## config.mk

```make
export PLATFORM = ihp-sg13g2
export DESIGN_NAME = rv32im_trap_seq
export DESIGN_NICKNAME = d
export VERILOG_FILES = /design/src/rtl/rv32im_trap_seq.sv
export SDC_FILE = /design/constraint.sdc
export NUM_CORES = 1
export LEC_CHECK = 0
export BUFFER_PORTS_ARGS = -buffer_cell sg13g2_buf_1
export CORE_ASPECT_RATIO = 0.7
export CORE_UTILIZATION = 35
export DETAILED_ROUTE_END_ITERATION = 10
export PLACE_DENSITY = 0.65
export SLEW_MARGIN = 25
export SYNTH_ARGS = -nofsm -noshare
export SYNTH_HDL_FRONTEND = slang
export SYNTH_SLANG_ARGS = --single-unit
```

## constraint.sdc

```tcl
create_clock -name clk_i -period 1.9 [get_ports clk_i]
set_input_delay 0.38 -clock clk_i [delete_from_list [all_inputs] [get_ports clk_i]]
set_output_delay 0.38 -clock clk_i [all_outputs]
set_load 0.01 [all_outputs]
```

## src/rtl/rv32im_trap_seq.sv

```systemverilog
// Trap-entry / mret CSR sequencer for rv32im. Owns the single CSR regfile port,
// walks the multi-cycle CSR sequences and grants pipeline Zicsr accesses when idle.
//
// state      | meaning
// IDLE       | no sequence; pipeline may be granted the CSR port
// T_RMST     | trap: read mstatus into mst_q
// T_MEPC     | trap: write mepc (word aligned pc)
// T_MCAUSE   | trap: write mcause
// T_MTVAL    | trap: write mtval
// T_WMST     | trap: write mstatus (MPIE<=MIE, MIE<=0, MPP<=priv)
// T_RVEC     | trap: read mtvec, compute handler target
// M_RMST     | mret: read mstatus into mst_q
// M_WMST     | mret: write mstatus (MIE<=MPIE, MPIE<=1, MPP<=0), keep old MPP
// M_RMEPC    | mret: read mepc as return target
// REDIRECT   | one-cycle redirect strobe, privilege switch at end of cycle
module rv32im_trap_seq #(
  parameter int         XLEN       = 32,
  parameter int         CSR_AW     = 12,
  parameter logic [1:0] RESET_PRIV = 2'b11
) (
  input  logic              clk_i,
  input  logic              rst_i,
  input  logic              trap_req_i,
  input  logic [XLEN-1:0]   trap_cause_i,
  input  logic [XLEN-1:0]   trap_pc_i,
  input  logic [XLEN-1:0]   trap_tval_i,
  input  logic              mret_req_i,
  input  logic              pipe_csr_req_i,
  input  logic [CSR_AW-1:0] pipe_csr_addr_i,
  input  logic [XLEN-1:0]   pipe_csr_wdata_i,
  input  logic              pipe_csr_we_i,
  output logic              pipe_csr_gnt_o,
  output logic [XLEN-1:0]   pipe_csr_rdata_o,
  output logic [CSR_AW-1:0] csr_addr_o,
  output logic [XLEN-1:0]   csr_wdata_o,
  output logic              csr_write_en_o,
  output logic              csr_read_en_o,
  input  logic [XLEN-1:0]   csr_rdata_i,
  output logic [1:0]        priv_mode_o,
  output logic              redirect_valid_o,
  output logic [XLEN-1:0]   redirect_pc_o,
  output logic              busy_o
);

  localparam logic [CSR_AW-1:0] ADDR_MSTATUS = CSR_AW'(12'h300);
  localparam logic [CSR_AW-1:0] ADDR_MTVEC   = CSR_AW'(12'h305);
  localparam logic [CSR_AW-1:0] ADDR_MEPC    = CSR_AW'(12'h341);
  localparam logic [CSR_AW-1:0] ADDR_MCAUSE  = CSR_AW'(12'h342);
  localparam logic [CSR_AW-1:0] ADDR_MTVAL   = CSR_AW'(12'h343);

  typedef enum logic [3:0] {
    S_IDLE, S_T_RMST, S_T_MEPC, S_T_MCAUSE, S_T_MTVAL, S_T_WMST, S_T_RVEC,
    S_M_RMST, S_M_WMST, S_M_RMEPC, S_REDIRECT
  } state_t;

  state_t            state_q, state_d;
  logic [XLEN-1:0]   cause_q, cause_d;
  logic [XLEN-1:0]   pc_q, pc_d;
  logic [XLEN-1:0]   tval_q, tval_d;
  logic [XLEN-1:0]   mst_q, mst_d;
  logic [XLEN-1:0]   target_q, target_d;
  logic [XLEN-1:0]   redirect_pc_q, redirect_pc_d;
  logic [1:0]        priv_q, priv_d;
  logic [1:0]        priv_nxt_q, priv_nxt_d;

  logic [XLEN-1:0]   mst_trap, mst_mret, vec_base;

  always_comb begin
    mst_trap        = mst_q;
    mst_trap[7]     = mst_q[3];
    mst_trap[3]     = 1'b0;
    mst_trap[12:11] = priv_q;

    mst_mret        = mst_q;
    mst_mret[3]     = mst_q[7];
    mst_mret[7]     = 1'b1;
    mst_mret[12:11] = 2'b00;

    vec_base = {csr_rdata_i[XLEN-1:2], 2'b00};

    state_d       = state_q;
    cause_d       = cause_q;
    pc_d          = pc_q;
    tval_d        = tval_q;
    mst_d         = mst_q;
    target_d      = target_q;
    redirect_pc_d = redirect_pc_q;
    priv_d        = priv_q;
    priv_nxt_d    = priv_nxt_q;

    csr_addr_o       = '0;
    csr_wdata_o      = '0;
    csr_write_en_o   = 1'b0;
    csr_read_en_o    = 1'b0;
    pipe_csr_gnt_o   = 1'b0;
    pipe_csr_rdata_o = '0;

    case (state_q)
      S_IDLE: begin
        if (trap_req_i) begin
          state_d = S_T_RMST;
          cause_d = trap_cause_i;
          pc_d    = {trap_pc_i[XLEN-1:2], 2'b00};
          tval_d  = trap_tval_i;
        end else if (mret_req_i) begin
          state_d = S_M_RMST;
        end else if (pipe_csr_req_i) begin
          pipe_csr_gnt_o   = 1'b1;
          csr_addr_o       = pipe_csr_addr_i;
          csr_wdata_o      = pipe_csr_wdata_i;
          csr_write_en_o   = pipe_csr_we_i;
          csr_read_en_o    = 1'b1;
          pipe_csr_rdata_o = csr_rdata_i;
        end
      end
      S_T_RMST: begin
        csr_addr_o    = ADDR_MSTATUS;
        csr_read_en_o = 1'b1;
        mst_d         = csr_rdata_i;
        state_d       = S_T_MEPC;
      end
      S_T_MEPC: begin
        csr_addr_o     = ADDR_MEPC;
        csr_wdata_o    = pc_q;
        csr_write_en_o = 1'b1;
        state_d        = S_T_MCAUSE;
      end
      S_T_MCAUSE: begin
        csr_addr_o     = ADDR_MCAUSE;
        csr_wdata_o    = cause_q;
        csr_write_en_o = 1'b1;
        state_d        = S_T_MTVAL;
      end
      S_T_MTVAL: begin
        csr_addr_o     = ADDR_MTVAL;
        csr_wdata_o    = tval_q;
        csr_write_en_o = 1'b1;
        state_d        = S_T_WMST;
      end
      S_T_WMST: begin
        csr_addr_o     = ADDR_MSTATUS;
        csr_wdata_o    = mst_trap;
        csr_write_en_o = 1'b1;
        state_d        = S_T_RVEC;
      end
      S_T_RVEC: begin
        csr_addr_o    = ADDR_MTVEC;
        csr_read_en_o = 1'b1;
        // Vectored mode only offsets interrupts; the add wraps at XLEN bits.
        if (csr_rdata_i[1:0] == 2'b01 && cause_q[XLEN-1])
          target_d = vec_base + {cause_q[XLEN-3:0], 2'b00};
        else
          target_d = vec_base;
        priv_nxt_d = 2'b11;
        state_d    = S_REDIRECT;
      end
      S_M_RMST: begin
        csr_addr_o    = ADDR_MSTATUS;
        csr_read_en_o = 1'b1;
        mst_d         = csr_rdata_i;
        state_d       = S_M_WMST;
      end
      S_M_WMST: begin
        csr_addr_o     = ADDR_MSTATUS;
        csr_wdata_o    = mst_mret;
        csr_write_en_o = 1'b1;
        priv_nxt_d     = mst_q[12:11];
        state_d        = S_M_RMEPC;
      end
      S_M_RMEPC: begin
        csr_addr_o    = ADDR_MEPC;
        csr_read_en_o = 1'b1;
        target_d      = {csr_rdata_i[XLEN-1:2], 2'b00};
        state_d       = S_REDIRECT;
      end
      S_REDIRECT: begin
        priv_d        = priv_nxt_q;
        redirect_pc_d = target_q;
        state_d       = S_IDLE;
      end
      default: state_d = S_IDLE;
    endcase

    // A reset in the same cycle must not let a pending write commit.
    if (rst_i) begin
      csr_write_en_o   = 1'b0;
      csr_read_en_o    = 1'b0;
      pipe_csr_gnt_o   = 1'b0;
      pipe_csr_rdata_o = '0;
    end
  end

  always_ff @(posedge clk_i) begin
    if (rst_i) begin
      state_q       <= S_IDLE;
      cause_q       <= '0;
      pc_q          <= '0;
      tval_q        <= '0;
      mst_q         <= '0;
      target_q      <= '0;
      redirect_pc_q <= '0;
      priv_q        <= RESET_PRIV;
      priv_nxt_q    <= '0;
    end else begin
      state_q       <= state_d;
      cause_q       <= cause_d;
      pc_q          <= pc_d;
      tval_q        <= tval_d;
      mst_q         <= mst_d;
      target_q      <= target_d;
      redirect_pc_q <= redirect_pc_d;
      priv_q        <= priv_d;
      priv_nxt_q    <= priv_nxt_d;
    end
  end

  assign busy_o           = (state_q != S_IDLE);
  assign redirect_valid_o = (state_q == S_REDIRECT) & ~rst_i;
  assign redirect_pc_o    = (state_q == S_REDIRECT) ? target_q : redirect_pc_q;
  assign priv_mode_o      = priv_q;

endmodule

```

Word-level counts from Yosys, hierarchy flattened:

Cells that the tools add are included.

* bits in registers: 198
* input bits: 178
* logic and storage cells: 68

* $add $sub $neg: 1
* equal/unequal tests: 12
* muxes and demuxes: 32
* bitwise logic cells: 2
* reduce and logical (&&, ||, !) cells: 12

Operator list (number)
* 32-bit 2-to-1 mux: 10
* 32-bit case mux with 6 select lines: 1
* 12-bit case mux with 6 select lines: 1
* 32-bit case mux with 2 select lines: 1
* 12-bit 2-to-1 mux: 3
* 4-bit case mux with 9 select lines: 1
* 32-bit adder: 1
* 4-bit by 3-bit equality test with 1-bit output (second input constant): 4
* 4-bit equality test (second input constant): 3
* 1-bit 2-to-1 mux: 10
* 4-bit by 2-bit equality test with 1-bit output (second input constant): 2
* 4-bit 2-to-1 mux: 2
* 4-bit OR reduction: 2
* 2-bit OR reduction: 3
* 5-bit OR reduction: 1
* 4-bit by 1-bit equality test with 1-bit output (second input constant): 1
* 4-bit zero test: 1
* 1-bit case mux with 2 select lines: 2
* 2-bit case mux with 2 select lines: 1
* 2-bit nonzero test: 2
* 4-bit nonzero test: 1
* 3-bit != test (second input constant): 1
* 2-bit by 1-bit equality test with 1-bit output (second input constant): 1
* 2-bit AND reduction: 1
* 3 further kinds: 3

Depth between registers and ports, before layout:

Gate-level depths: netlist (run 1).

* depth in word-level cells: 5
* depth in mapped cells: 14

Worst setup path before layout (run 1):

OpenSTA, ideal clock, no wires.

* path kind: input port to flip-flop
* start: in csr_rdata_i[7]
* end: reg target_q[31]
* library setup time: 0.138 ns
* data arrival time: 1.812 ns
* required time: 1.762 ns
* path slack: -0.050 ns
* stages on the path: 14
* buffers on the path: 3
* cells stage by stage: buf_2 > nor2_1 > a21oi_2 > o21ai_1 > a221oi_1 > buf_2 > o21ai_1 > buf_4 > a21o_1 > a22oi_1 > nand3b_1 > nand2b_1 > mux2_1 > nor4_1

* cells in the longest elaborated chain, start to end: 3

RTL lines
* start, declared: RTL line 38 `input logic [XLEN-1:0] csr_rdata_i,`
* 32-bit adder: RTL line 151 `target_d = vec_base + {cause_q[XLEN-3:0], 2'b00};`
* 32-bit 2-to-1 mux: RTL line 150 `if (csr_rdata_i[1:0] == 2'b01 && cause_q[XLEN-1])`
* 32-bit case mux with 2 select lines: RTL line 98 `case (state_q)`
* end signal, assigned: RTL line 210 `target_q <= target_d;`
* end, declared: RTL line 61 `logic [XLEN-1:0] target_q, target_d;`

No other way between the ends.
A chain may end at the register's enable or synchronous reset.

Worst setup path after layout (run 1):

* start: in csr_rdata_i[10]
* end: reg target_q[31]

The elaborated chain is that of the path after synthesis.

==> metrics.md, run 1 <==
| Metric | Value |
|---|---|
| Clk buf depth | 3 |
| Fin cells | 2148 |
| Leading cell types in the layout, fill and taps excluded | sg13g2_buf_1 (477), sg13g2_nand2_1 (377), sg13g2_tiehi (196) |
| Critical R2R Capture | target_q[31] |
| Synth Flop Type | sg13g2_dfrbpq_1 |
| Hold Path Cell Cnt | 3 |
| Arrival time of the worst setup path | 2.06 ns |
| Sum of buffers and inverters on the critical path | 3 |
| Clk sinks | 196 |
| Relative slew slack | 87.59% |
| Delay of the slowest cell on the worst path | 0.22 ns |
| Cells on worst reg2reg path | 13 |
| CP required | 2.06 ns |
| Kind of cell adding the most delay to the critical path | simple AND/OR/NAND/NOR gates |
| DIE HEIGHT | 240.3 um |
| Worst slew pin tran | 0.3112 ns |
| Post-Synthesis Cells | 1471 |
| TritonCTS clock tree | done |
| First-pass iteration count of the detailed router | 5 |
| GRT Metal2 Usage | 23.63% |
| Number of max-fanout violations in the final report | 1 |
| Ports | 293 |
| Min-Delay Path Class | in -> reg |
| Antenna fix cells | 0 |
| Hold slack final | 0.2471 ns |
| # Max-Cap Violations | 0 |
| Final net count | 2324 |
| Sequence of cells on the critical path | buf_1 > or2_1 > and3_1 > o21ai_1 > a221oi_1 > buf_2 > o21ai_1 > buf_4 > a21o_1 > a22oi_1 > nand3b_1 > nand2b_1 > mux2_1 > nor4_2 |
| GR Overflow Total | 0 |
| Total core area | 58660 sq um |
| Achievable clock frequency | 0.5243 GHz |
| Placed Instance Area | 25430 sq um |
| Post-detailed-placement half-perimeter wirelength | 49.53 mm |
| Die Outline Area | 78910 sq um |
| FF-to-FF setup slack | 0 ns |
| Chip width | 328.3 um |
| GRT Max-Usage Layer | Metal2 |
| Post-Synthesis Mean Instance Area | 14.33 sq um |
| Maximum number of pins on one net before global-route repair | 17 |
| Critical hold path startpoint | trap_tval_i[19] |
| Via count of the routed design | 11.75k |
| Leakage power total | 2027 nW |
| Post-layout min period | 1.907 ns |
| Clk Latency, worst-skew pair | 0.30 ns |
| Routability congestion estimate from global placement | 0.5791 |
| Worst-case clock skew | 0.005789 ns |
| Htree depth | 5 |
| Number of tap instances | 0 |
| Fin. Hold Viols | 0 |
| DRC violation total after the first TritonRoute iteration | 630 |
| Total power of the final layout | 14.20 mW |
| DR WL/cell | 27.78 um |
| Overall routed net length | 59.68 mm |
| Cell row count | 53 |
| Post-route fraction of the period consumed by the critical path | 100.4% |
| Fraction of layout cells with a size suffix above 1 | 10.06% |
| Non-Filler Cell Area, Final | 28540 sq um |
| Synth Register Bits | 196 |
| CP dominant cell by count | sg13g2_o21ai_1 |
| Number of buffers added on ports | 290 |
| CP max stage cell | sg13g2_nand3b_1 |
| Setup Crit Path Kind | in -> reg |
| Most common library cell in the layout ignoring fill and taps | sg13g2_buf_1 |
| Run status | complete, but fails checks |
| Reg-to-reg startpoint | cause_q[1] |
| Vias per Instance | 5.469 |
| Total CTS buffers | 49 |
| Initial antenna violation count | 0 |
| Cts-stage hold buffer count | 0 |
| Category of the worst setup path launch point | input pin |
| DP Cell Count | 2076 |
| Violations in the final reports | max-fanout violations, negative setup slack |
| Post-synthesis instance area | 21080 sq um |
| Layout Area Growth over Synthesis | 35.39% |
| Final max-slew violation count | 0 |
| Setup repair after global routing missed its margin | true |
| End point of the most critical hold path | tval_q[19] |
| Total power divided by cell area | 497.7 nW/um^2 |
| First-pass GRT wire length | 87.93 mm |
| Effective utilization at floorplan | 35.94% |
| Fraction of Metal4 tracks used by global routing | 0.04852% |
| Distinct cell type count after synthesis | 34 |
| Register area share after synthesis | 45.55% |
| GRT Total Usage | 9.729% |
| Post-Route Setup TNS | -0.007403 ns |
| Via count of the first global-routing pass | 11.97k |
| Clock slew seen by the registers of the worst setup and hold paths | 0.02 ns |
| # DRC | 0 |
| Root buffer cell | sg13g2_buf_16 |
| Antenna Violating Nets Remaining | 0 |
| Grt Metal3 use | 15.87% |
| Final setup fails | 1 |
| Instance count on the critical path | 14 |
| Synth Warn # | 1 |
| Maximum fanout along the worst path | 7 |
| Crit path setup slack, layout | -0.007403 ns |
| Max rail drop VDD | 23570 uV |
| Type of element capturing the critical path | flip-flop |
-- where the power goes --
part | internal, mW | switching (mW)
clock network | 3.74 | 1.55
logic | 0.955 | 1.50
registers | 6.24 | 0.214
-- synth_stat cells (all sizes together), types with 2 or more instances --
library cell,count,share of area [%]
mux2,34,2.9
nor3,40,1.8
dfrbpq,196,46
o21ai,46,2.0
a22oi,44,2.3
buf,149,6.2
nand2b,5,0.22
a21o,13,0.78
xnor2,38,2.6
and4,3,0.21
xor2,10,0.69
or2,10,0.43
nor2,102,3.5
or4,2,0.14
inv,27,0.70
a21oi,172,7.5
or3,6,0.36
and2,92,4.0
a221oi,10,0.69
nand3b,2,0.12
nor4,11,0.62
nor2b,6,0.26
nand4,33,1.7
nand3,22,0.95
nand2,389,13
and3,8,0.48
-- worst max path at each step --
stage	slack, ns	from	to
2_1_floorplan	-0.003	csr_rdata_i[14]	target_q[26]
3_3_place_gp	-0.24	csr_rdata_i[3]	target_q[31]
3_5_place_dp	-0.32	csr_rdata_i[12]	target_q[17]
4_1_cts	-0.006	state_q[1]	csr_addr_o[6]
5_1_grt	-0.14	cause_q[1]	target_q[31]
6_report	-0.007	csr_rdata_i[10]	target_q[31]
-- area by class of cell --
| class | instances | area (sq um) |
|---|---|---|
| Clock buffer | 49 | 2223 |
| Clock inverter | 4 | 21.77 |
| Fill cell | 3558 | 30120 |
| Inverter | 27 | 148.8 |
| Multi-Input combinational cell | 1098 | 10250 |
| Sequential cell | 196 | 9629 |
| Tie cell | 196 | 1422 |
| Timing Repair Buffer | 578 | 4846 |
-- flip-flops by register name, summed over array words and instances (netlist names) --
register       count
redirect_pc_q     32
state_q            4
cause_q           32
target_q          30
mst_q             32
pc_q              30
priv_mode_o        2
tval_q            32
priv_nxt_q         2
-- stage by stage --
stage                     setup WS (ns)  utilization [%]
final                         -0.007403            48.65
after global routing            -0.1370            48.65
after CTS                     -0.005931            47.84
after detailed placement        -0.3224            43.34
after global placement          -0.2446            43.34
after floorplan               -0.002610                -
-- worst register-to-register path: cells and delay by family (launching register included) --
family          cells  stage delay (ns)
mux                 1             0.18
compound gates      7             0.68
flops               1             0.19
simple gates        3             0.42
buf+inv             2             0.27
-- per-layer routing --
layer | vias up | routed length, um
Metal5 | - | 120
Metal2 | 5304 | 31780
Metal4 | 4 | 1463
Metal3 | 230 | 26310
Metal1 | 6210 | -
-- cells by family (layout without fill, tap and decap cells) --
logic type      count (synthesis)  count (layout)  synth area share [%]
simple gates                  731             731                 28.12
compound gates                285             285                 13.20
flops                         196             196                 45.55
buf+inv                       176             658                 6.861
xor+xnor                       48              48                 3.305
mux                            34              34                 2.927
other cells                     1             196               0.03443
-- repair_timing --
action	CTS	global route
setup buffers	13	10
pin swaps	18	58
gates resized for setup	75	76
endpoints found under the hold margin	0	0
endpoints found under the setup margin	114	108
No activity file was read; power rests on OpenSTA's default activity.
==> run 2, diff against run 1 <==
--- a/config.mk
+++ b/config.mk
@@ -8,8 +8,11 @@
 export BUFFER_PORTS_ARGS = -buffer_cell sg13g2_buf_1
 export CORE_ASPECT_RATIO = 0.7
 export CORE_UTILIZATION = 35
+export CTS_CLUSTER_SIZE = 7
 export DETAILED_ROUTE_END_ITERATION = 10
 export PLACE_DENSITY = 0.65
+export REMOVE_ABC_BUFFERS = 1
+export SETUP_SLACK_MARGIN = 0.5
 export SLEW_MARGIN = 25
 export SYNTH_ARGS = -nofsm -noshare
 export SYNTH_HDL_FRONTEND = slang
==> metrics.md, run 2 (synthesis gave the netlist of run 1 again) <==
| Metric | Value |
|---|---|
| Layout Area Growth over Synthesis | 53.59% |
| Min-Delay Path Class | in -> reg |
| Routability congestion estimate from global placement | 0.5782 (-0.16%) |
| DR WL/cell | 28.52 um (+2.7%) |
| Via count of the routed design | 12.29k (+4.6%) |
| Max rail drop VDD | 14280 uV (-39%) |
| Total CTS buffers | 49 (unchanged) |
| Sum of buffers and inverters on the critical path | 19 (+16) |
| FF-to-FF setup slack | -0.10 ns (-0.10 ns) |
| CP dominant cell by count | sg13g2_buf_1 |
| Post-route fraction of the period consumed by the critical path | 105.3% (+5.0 points) |
| Run status | complete, but fails checks |
| # Max-Cap Violations | 0 (unchanged) |
| Final setup fails | 61 (+60) |
| Hold slack final | 0.2507 ns (+0.003569 ns) |
| Worst slew pin tran | 0.2369 ns (-0.07438 ns) |
| Combinational Power Share | 23.4% (+6.1 points) |
| Post-layout min period | 2.002 ns (+0.09422 ns) |
| Effective utilization at floorplan | 35.94% (unchanged) |
| Root buffer cell | sg13g2_buf_16 |
| CP max stage cell | sg13g2_dfrbpq_2 |
| Total power divided by cell area | 473.2 nW/um^2 (-4.9%) |
| Setup Crit Path Kind | reg -> reg |
| Fraction of layout cells with a size suffix above 1 | 22.00% (+12 points) |
| Post-Route Setup TNS | -2.386 ns (-2.379 ns) |
| Leakage power total | 1898 nW (-6.4%) |
| Launching element of the worst setup path | state_q[0] |
| Overall routed net length | 64.84 mm (+8.6%) |
| # DRC | 0 (unchanged) |
| DIE HEIGHT | 240.3 um (unchanged) |
| Htree depth | 5 (unchanged) |
| Final net count | 2449 (+5.4%) |
| First-pass iteration count of the detailed router | 4 (-1) |
| Clk sinks | 196 (unchanged) |
| Antenna fix cells | 0 (unchanged) |
| Fin. Hold Viols | 0 (unchanged) |
| GR Overflow Total | 0 (unchanged) |
| Category of the worst setup path launch point | flip-flop |
| Kind of cell adding the most delay to the critical path | buffers and inverters |
| Fraction of power spent switching nets | 23.51% (+0.51 points) |
| DRC violation total after the first TritonRoute iteration | 700 (+11%) |
| NetSw | 3.602 mW (+10%) |
| Maximum number of pins on one net before global-route repair | 17 (unchanged) |
| Delay of the slowest cell on the worst path | 0.19 ns (-0.03 ns) |
| First-pass GRT wire length | 93.64 mm (+6.5%) |
| Crit path setup slack, layout | -0.1016 ns (-0.09422 ns) |
| CP required | 2.07 ns (about the same) |
| Leading cell types in the layout, fill and taps excluded | sg13g2_buf_1 (437), sg13g2_nand2_1 (312), sg13g2_tiehi (196) |
| Minimum setup slack after placement | -0.4086 ns (-0.08624 ns) |
| Cts-stage hold buffer count | 0 (unchanged) |
| Violations in the final reports | max-fanout violations, negative setup slack |
| TritonCTS clock tree | done |
| Relative contribution of the clock network to total power | 34.5% (-2.8 points) |
| GRT Total Usage | 10.35% (+0.62 points) |
| Arrival time of the worst setup path | 2.17 ns (+0.11 ns) |
| Maximum fanout along the worst path | 4 (-3) |
| Total core area | 58660 sq um (unchanged) |
| Chip width | 328.3 um (unchanged) |
| Pint | 11.72 mW (+7.1%) |
| Most common library cell in the layout ignoring fill and taps | sg13g2_buf_1 |
| Ports | 293 (unchanged) |
| Clk Latency, worst-skew pair | 0.29 ns (about the same) |
| Total power of the final layout | 15.32 mW (+7.8%) |
| Cells on worst reg2reg path | 24 (+11) |
| Antenna Violating Nets Remaining | 0 (unchanged) |
| Vias per Instance | 5.405 (-1.2%) |
| Die Outline Area | 78910 sq um (unchanged) |
| Clk buf depth | 3 (unchanged) |
| Cell row count | 53 (unchanged) |
| Reg-to-reg startpoint | state_q[0] |
| Achievable clock frequency | 0.4996 GHz (-4.7%) |
| Power share of the sequential group | 42.1% (-3.3 points) |
| Number of tap instances | 0 (unchanged) |
| Critical R2R Capture | state_q[2] |
| Worst setup path endpoint | state_q[2] |
| Via count of the first global-routing pass | 12.51k (+4.5%) |
| Post-detailed-placement half-perimeter wirelength | 50.27 mm (+1.5%) |
| Final max-slew violation count | 0 (unchanged) |
| Number of max-fanout violations in the final report | 1 (unchanged) |
| Type of element capturing the critical path | flip-flop |
| Clock slew seen by the registers of the worst setup and hold paths | 0.02 ns (about the same) |
| Initial antenna violation count | 0 (unchanged) |
| Sequence of cells on the critical path | nor2_2 > and2_1 > nand2b_1 > buf_1 > buf_1 > buf_1 > buf_1 > buf_1 > buf_1 > buf_1 > buf_1 > buf_1 > buf_1 > buf_1 > buf_1 > buf_1 > buf_1 > buf_1 > buf_1 > buf_1 > buf_2 > o21ai_1 > buf_2 > a21oi_1 |
| Number of buffers added on ports | 290 (unchanged) |
| Instance count on the critical path | 24 (+10) |
| Worst-case clock skew | 0.007544 ns (+0.001755 ns) |
| Setup repair after global routing missed its margin | true |
| Relative slew slack | 90.55% (+3.0 points) |
## run 2: cell count changes in the layout (fill, tap and decap cells not counted), moves of 29 or more
| cell | delta |
|---|---|
| sg13g2_nand2_1 | -65 |
| sg13g2_buf_2 | +61 |
| sg13g2_nand2_2 | +65 |
| sg13g2_buf_16 | +29 |
| sg13g2_buf_8 | +67 |
| sg13g2_a21oi_1 | -35 |
| sg13g2_a21oi_2 | +35 |
| sg13g2_buf_1 | -40 |
## run 2: worst reg2reg max path, stage delays in order (launching register included)
cell and delay (ns):
sg13g2_dfrbpq_2 0.19, sg13g2_nor2_2 0.09, sg13g2_and2_1 0.12, sg13g2_nand2b_1 0.07, sg13g2_buf_1 0.08, sg13g2_buf_1 0.06
sg13g2_buf_1 0.06, sg13g2_buf_1 0.06, sg13g2_buf_1 0.06, sg13g2_buf_1 0.07, sg13g2_buf_1 0.06, sg13g2_buf_1 0.06
sg13g2_buf_1 0.06, sg13g2_buf_1 0.06, sg13g2_buf_1 0.06, sg13g2_buf_1 0.06, sg13g2_buf_1 0.06, sg13g2_buf_1 0.06
sg13g2_buf_1 0.06, sg13g2_buf_1 0.06, sg13g2_buf_1 0.06, sg13g2_buf_2 0.07, sg13g2_o21ai_1 0.09, sg13g2_buf_2 0.14
sg13g2_a21oi_1 0.04
## run 2: how the worst min path moves through the flow
stage,start,endpoint,slack [ns],cells past startpoint
2_1_floorplan,target_q[17],target_q[17],0.27,2
3_3_place_gp,target_q[17],target_q[17],0.28,2
3_5_place_dp,target_q[17],target_q[17],0.29,2
4_1_cts,trap_tval_i[26],tval_q[26],0.22,3
5_1_grt,trap_tval_i[26],tval_q[26],0.21,3
6_report,trap_tval_i[26],tval_q[26],0.25,3
## run 2: layout make-up
class | count | area, sq um
clock buffer | 49 | 2223
clock inverter | 4 | 21.77
multi-input combinational | 1098 | 10810
sequential | 196 | 9616
timing repair buffer | 703 | 8121
tie | 196 | 1422
inverter | 27 | 159.7
fill | 3265 | 26280
## run 2: power by group through the flow
stage | sequential, mW | combinational, mW | clock (mW)
after floorplan | 6.43 | 1.21 | 0
after global placement | 6.45 | 2.38 | 0
after detailed placement | 6.47 | 2.42 | 0
after CTS | 6.43 | 2.97 | 5.33
after global routing | 6.48 | 3.87 | 5.50
final | 6.44 | 3.59 | 5.29
## run 2: what timing repair did
item	in CTS	in global routing
resized for setup	354	180
pin swaps	91	99
endpoints found under the setup margin	295	271
setup buffers	93	48
## run 2: stage by stage
step	utilization, %	std cells	instance area [sq um]
3_5_place_dp	43.69	2079	25630
4_1_cts	52.38	2225	30720
3_3_place_gp	43.69	2079	25630
2_1_floorplan	-	1517	21200
6_report	55.19	2273	32380
5_1_grt	55.19	2273	32380
## run 2: metal layers
metal / track usage (%) / part of all wire, % / routed length, um / vias up
Metal2: 23.23 / 50 / 32400 / 5579
Metal3: 18.48 / 48 / 31080 / 247
Metal5: 0 / 0.020 / 13 / -
Metal4: 0.04313 / 2.1 / 1339 / 2
Metal1: - / - / - / 6457
==> run 3, diff against run 2 <==
--- a/config.mk
+++ b/config.mk
@@ -7,10 +7,11 @@
 export LEC_CHECK = 0
 export BUFFER_PORTS_ARGS = -buffer_cell sg13g2_buf_1
 export CORE_ASPECT_RATIO = 0.7
-export CORE_UTILIZATION = 35
+export CORE_UTILIZATION = 51
+export CTS_BUF_LIST = sg13g2_buf_4 sg13g2_buf_8
 export CTS_CLUSTER_SIZE = 7
 export DETAILED_ROUTE_END_ITERATION = 10
-export PLACE_DENSITY = 0.65
+export PLACE_DENSITY = 0.87
 export REMOVE_ABC_BUFFERS = 1
 export SETUP_SLACK_MARGIN = 0.5
 export SLEW_MARGIN = 25
==> metrics.md, run 3 (synthesis gave the netlist of run 1 again) <==
| Metric | Value |
|---|---|
| Ports | 293 (unchanged) |
| Most common library cell in the layout ignoring fill and taps | sg13g2_buf_1 |
| Via count of the first global-routing pass | 12.84k (+2.6%) |
| Max rail drop VDD | 7030 uV (-51%) |
| Category of the worst setup path launch point | flip-flop |
| Worst slew pin tran | 0.2440 ns (+0.007188 ns) |
| Final net count | 2431 (-0.73%) |
| Effective utilization at floorplan | 52.29% (+16 points) |
| Post-detailed-placement half-perimeter wirelength | 47.26 mm (-6.0%) |
| Initial antenna violation count | 0 (unchanged) |
| GRT Total Usage | 14.17% (+3.8 points) |
| Chip width | 278.0 um (-15%) |
| Placed Instance Area | 25720 sq um (+0.37%) |
| GR Overflow Total | 0 (unchanged) |
| Antenna Violating Nets Remaining | 0 (unchanged) |
| First-pass GRT wire length | 93.65 mm (about the same) |
| Type of element capturing the critical path | flip-flop |
| Leakage power total | 860.0 nW (-55%) |
| Via count of the routed design | 13.42k (+9.3%) |
| Root buffer cell | sg13g2_buf_8 |
| Number of buffers added on ports | 290 (unchanged) |
| Final setup fails | 70 (+15%) |
| Final max-slew violation count | 0 (unchanged) |
| CP required | 2.08 ns (about the same) |
| Achievable clock frequency | 0.4891 GHz (-2.1%) |
| Layout Area Growth over Synthesis | 46.78% |
| Number of tap instances | 0 (unchanged) |
| DRC violation total after the first TritonRoute iteration | 1141 (+63%) |
| Maximum fanout along the worst path | 6 (+2) |
| Hold Path Cell Cnt | 3 (unchanged) |
| Clk Latency, worst-skew pair | 0.31 ns (+0.02 ns) |
| Routability congestion estimate from global placement | 0.6136 (+6.1%) |
| # Max-Cap Violations | 0 (unchanged) |
| Post-route fraction of the period consumed by the critical path | 107.6% (+2.3 points) |
| Non-Filler Cell Area, Final | 30940 sq um (-4.4%) |
| Min-Delay Path Class | in -> reg |
| Total power divided by cell area | 428.5 nW/um^2 (-9.4%) |
| Antenna fix cells | 0 (unchanged) |
| Maximum number of pins on one net before global-route repair | 17 (unchanged) |
| Fin. Hold Viols | 0 (unchanged) |
| Cells on worst reg2reg path | 15 (-38%) |
| Minimum setup slack after placement | -0.3653 ns (+0.04329 ns) |
| Die Outline Area | 57020 sq um (-28%) |
| TritonCTS clock tree | done |
| Violations in the final reports | max-fanout violations, negative setup slack |
| Worst-case clock skew | 0.009627 ns (+0.002082 ns) |
| # DRC | 0 (unchanged) |
| Crit path setup slack, layout | -0.1445 ns (-0.04290 ns) |
| DR WL/cell | 29.50 um (+3.4%) |
| Relative slew slack | 90.27% (-0.29 points) |
| Post-Route Setup TNS | -2.717 ns (-0.3310 ns) |
| Total CTS buffers | 49 (unchanged) |
| Clk buf depth | 3 (unchanged) |
| Leading cell types in the layout, fill and taps excluded | sg13g2_buf_1 (427), sg13g2_nand2_1 (294), sg13g2_tiehi (196) |
| Clock slew seen by the registers of the worst setup and hold paths | 0.03 ns (about the same) |
| Overall routed net length | 66.53 mm (+2.6%) |
| Setup repair after global routing missed its margin | true |
| Number of max-fanout violations in the final report | 1 (unchanged) |
| Arrival time of the worst setup path | 2.23 ns (+0.06 ns) |
| Clk sinks | 196 (unchanged) |
| DIE HEIGHT | 205.1 um (-15%) |
| Vias per Instance | 5.953 (+10%) |
| Setup Crit Path Kind | reg -> reg |
| Fraction of layout cells with a size suffix above 1 | 22.75% (+0.75 points) |
| Total core area | 40320 sq um (-31%) |
| Post-layout min period | 2.045 ns (+0.04290 ns) |
| Final design utilization | 76.75% (+22 points) |
| First-pass iteration count of the detailed router | 5 (+1) |
| Htree depth | 5 (unchanged) |
| Cell row count | 44 (-17%) |
| Run status | complete, but fails checks |
==> run 3: cell types whose count changed in the layout (fill, tap and decap cells not counted), moves of 4 or more <==
| cell | delta |
|---|---|
| sg13g2_and2_1 | -4 |
| sg13g2_and2_2 | +4 |
| sg13g2_buf_1 | -10 |
| sg13g2_buf_16 | -43 |
| sg13g2_buf_2 | +21 |
| sg13g2_buf_8 | +16 |
| sg13g2_nand2_1 | -18 |
| sg13g2_nand2_2 | +18 |
==> run 3: cell type report <==
type | instances | area (sq um)
Inverter | 27 | 150.6
Clock inverter | 4 | 21.77
Timing Repair Buffer | 685 | 7704
Tie cell | 196 | 1422
Multi-Input combinational cell | 1098 | 10870
Clock buffer | 49 | 1156
Sequential cell | 196 | 9615
Fill cell | 1633 | 9375
==> run 3: timing repair <==
action                     CTS  global route
resized for setup          357           160
setup buffers               76            40
pin swaps                   99           118
setup endpoints to repair  300           266
hold buffers                 0             0
==> run 3: stage by stage <==
step / cells / hold slack (ns) / total power, mW
CTS: 2215 / 0.2181 / 12.51
global placement: 2086 / 0.2841 / 8.773
finish: 2255 / 0.2408 / 13.26
floorplan: 1517 / 0.2661 / 7.642
detailed placement: 2086 / 0.2912 / 8.884
global route: 2255 / 0.2154 / 13.70
==> run 3: layer usage <==
layer   track usage (%)  wire length [um]  up-vias
Metal4           0.7920              5046        8
Metal3            21.94             27950      777
Metal5                0                22        -
Metal1                -                 -     6435
Metal2            35.40             33510     6204
==> run 3: power by group <==
| group | switching (mW) | internal, mW |
|---|---|---|
| Clock | 1.20 | 1.90 |
| Combinational | 1.92 | 1.78 |
| Sequential | 0.239 | 6.22 |
==> run 3: worst paths after layout <==
| check | startpoint | end | slack, ns |
|---|---|---|---|
| setup reg to reg | cause_q[10] | target_q[27] | -0.14 |
| hold / removal | trap_tval_i[29] | tval_q[29] | 0.24 |
| setup / recovery | cause_q[10] | target_q[27] | -0.14 |
| hold reg to reg | pc_q[29] | pc_q[29] | 0.30 |
==> run 3: worst max-delay path, stage by stage, from the launching register on <==
cell and delay, ns:
sg13g2_dfrbpq_1 0.21, sg13g2_xnor2_1 0.15, sg13g2_buf_1 0.10, sg13g2_or4_1 0.21
sg13g2_a221oi_1 0.13, sg13g2_buf_2 0.14, sg13g2_o21ai_1 0.11, sg13g2_buf_8 0.11
sg13g2_nand4_1 0.05, sg13g2_nand4_1 0.15, sg13g2_buf_1 0.11, sg13g2_buf_1 0.07
sg13g2_o21ai_1 0.12, sg13g2_nor3_2 0.07, sg13g2_xor2_1 0.11, sg13g2_a21oi_1 0.09
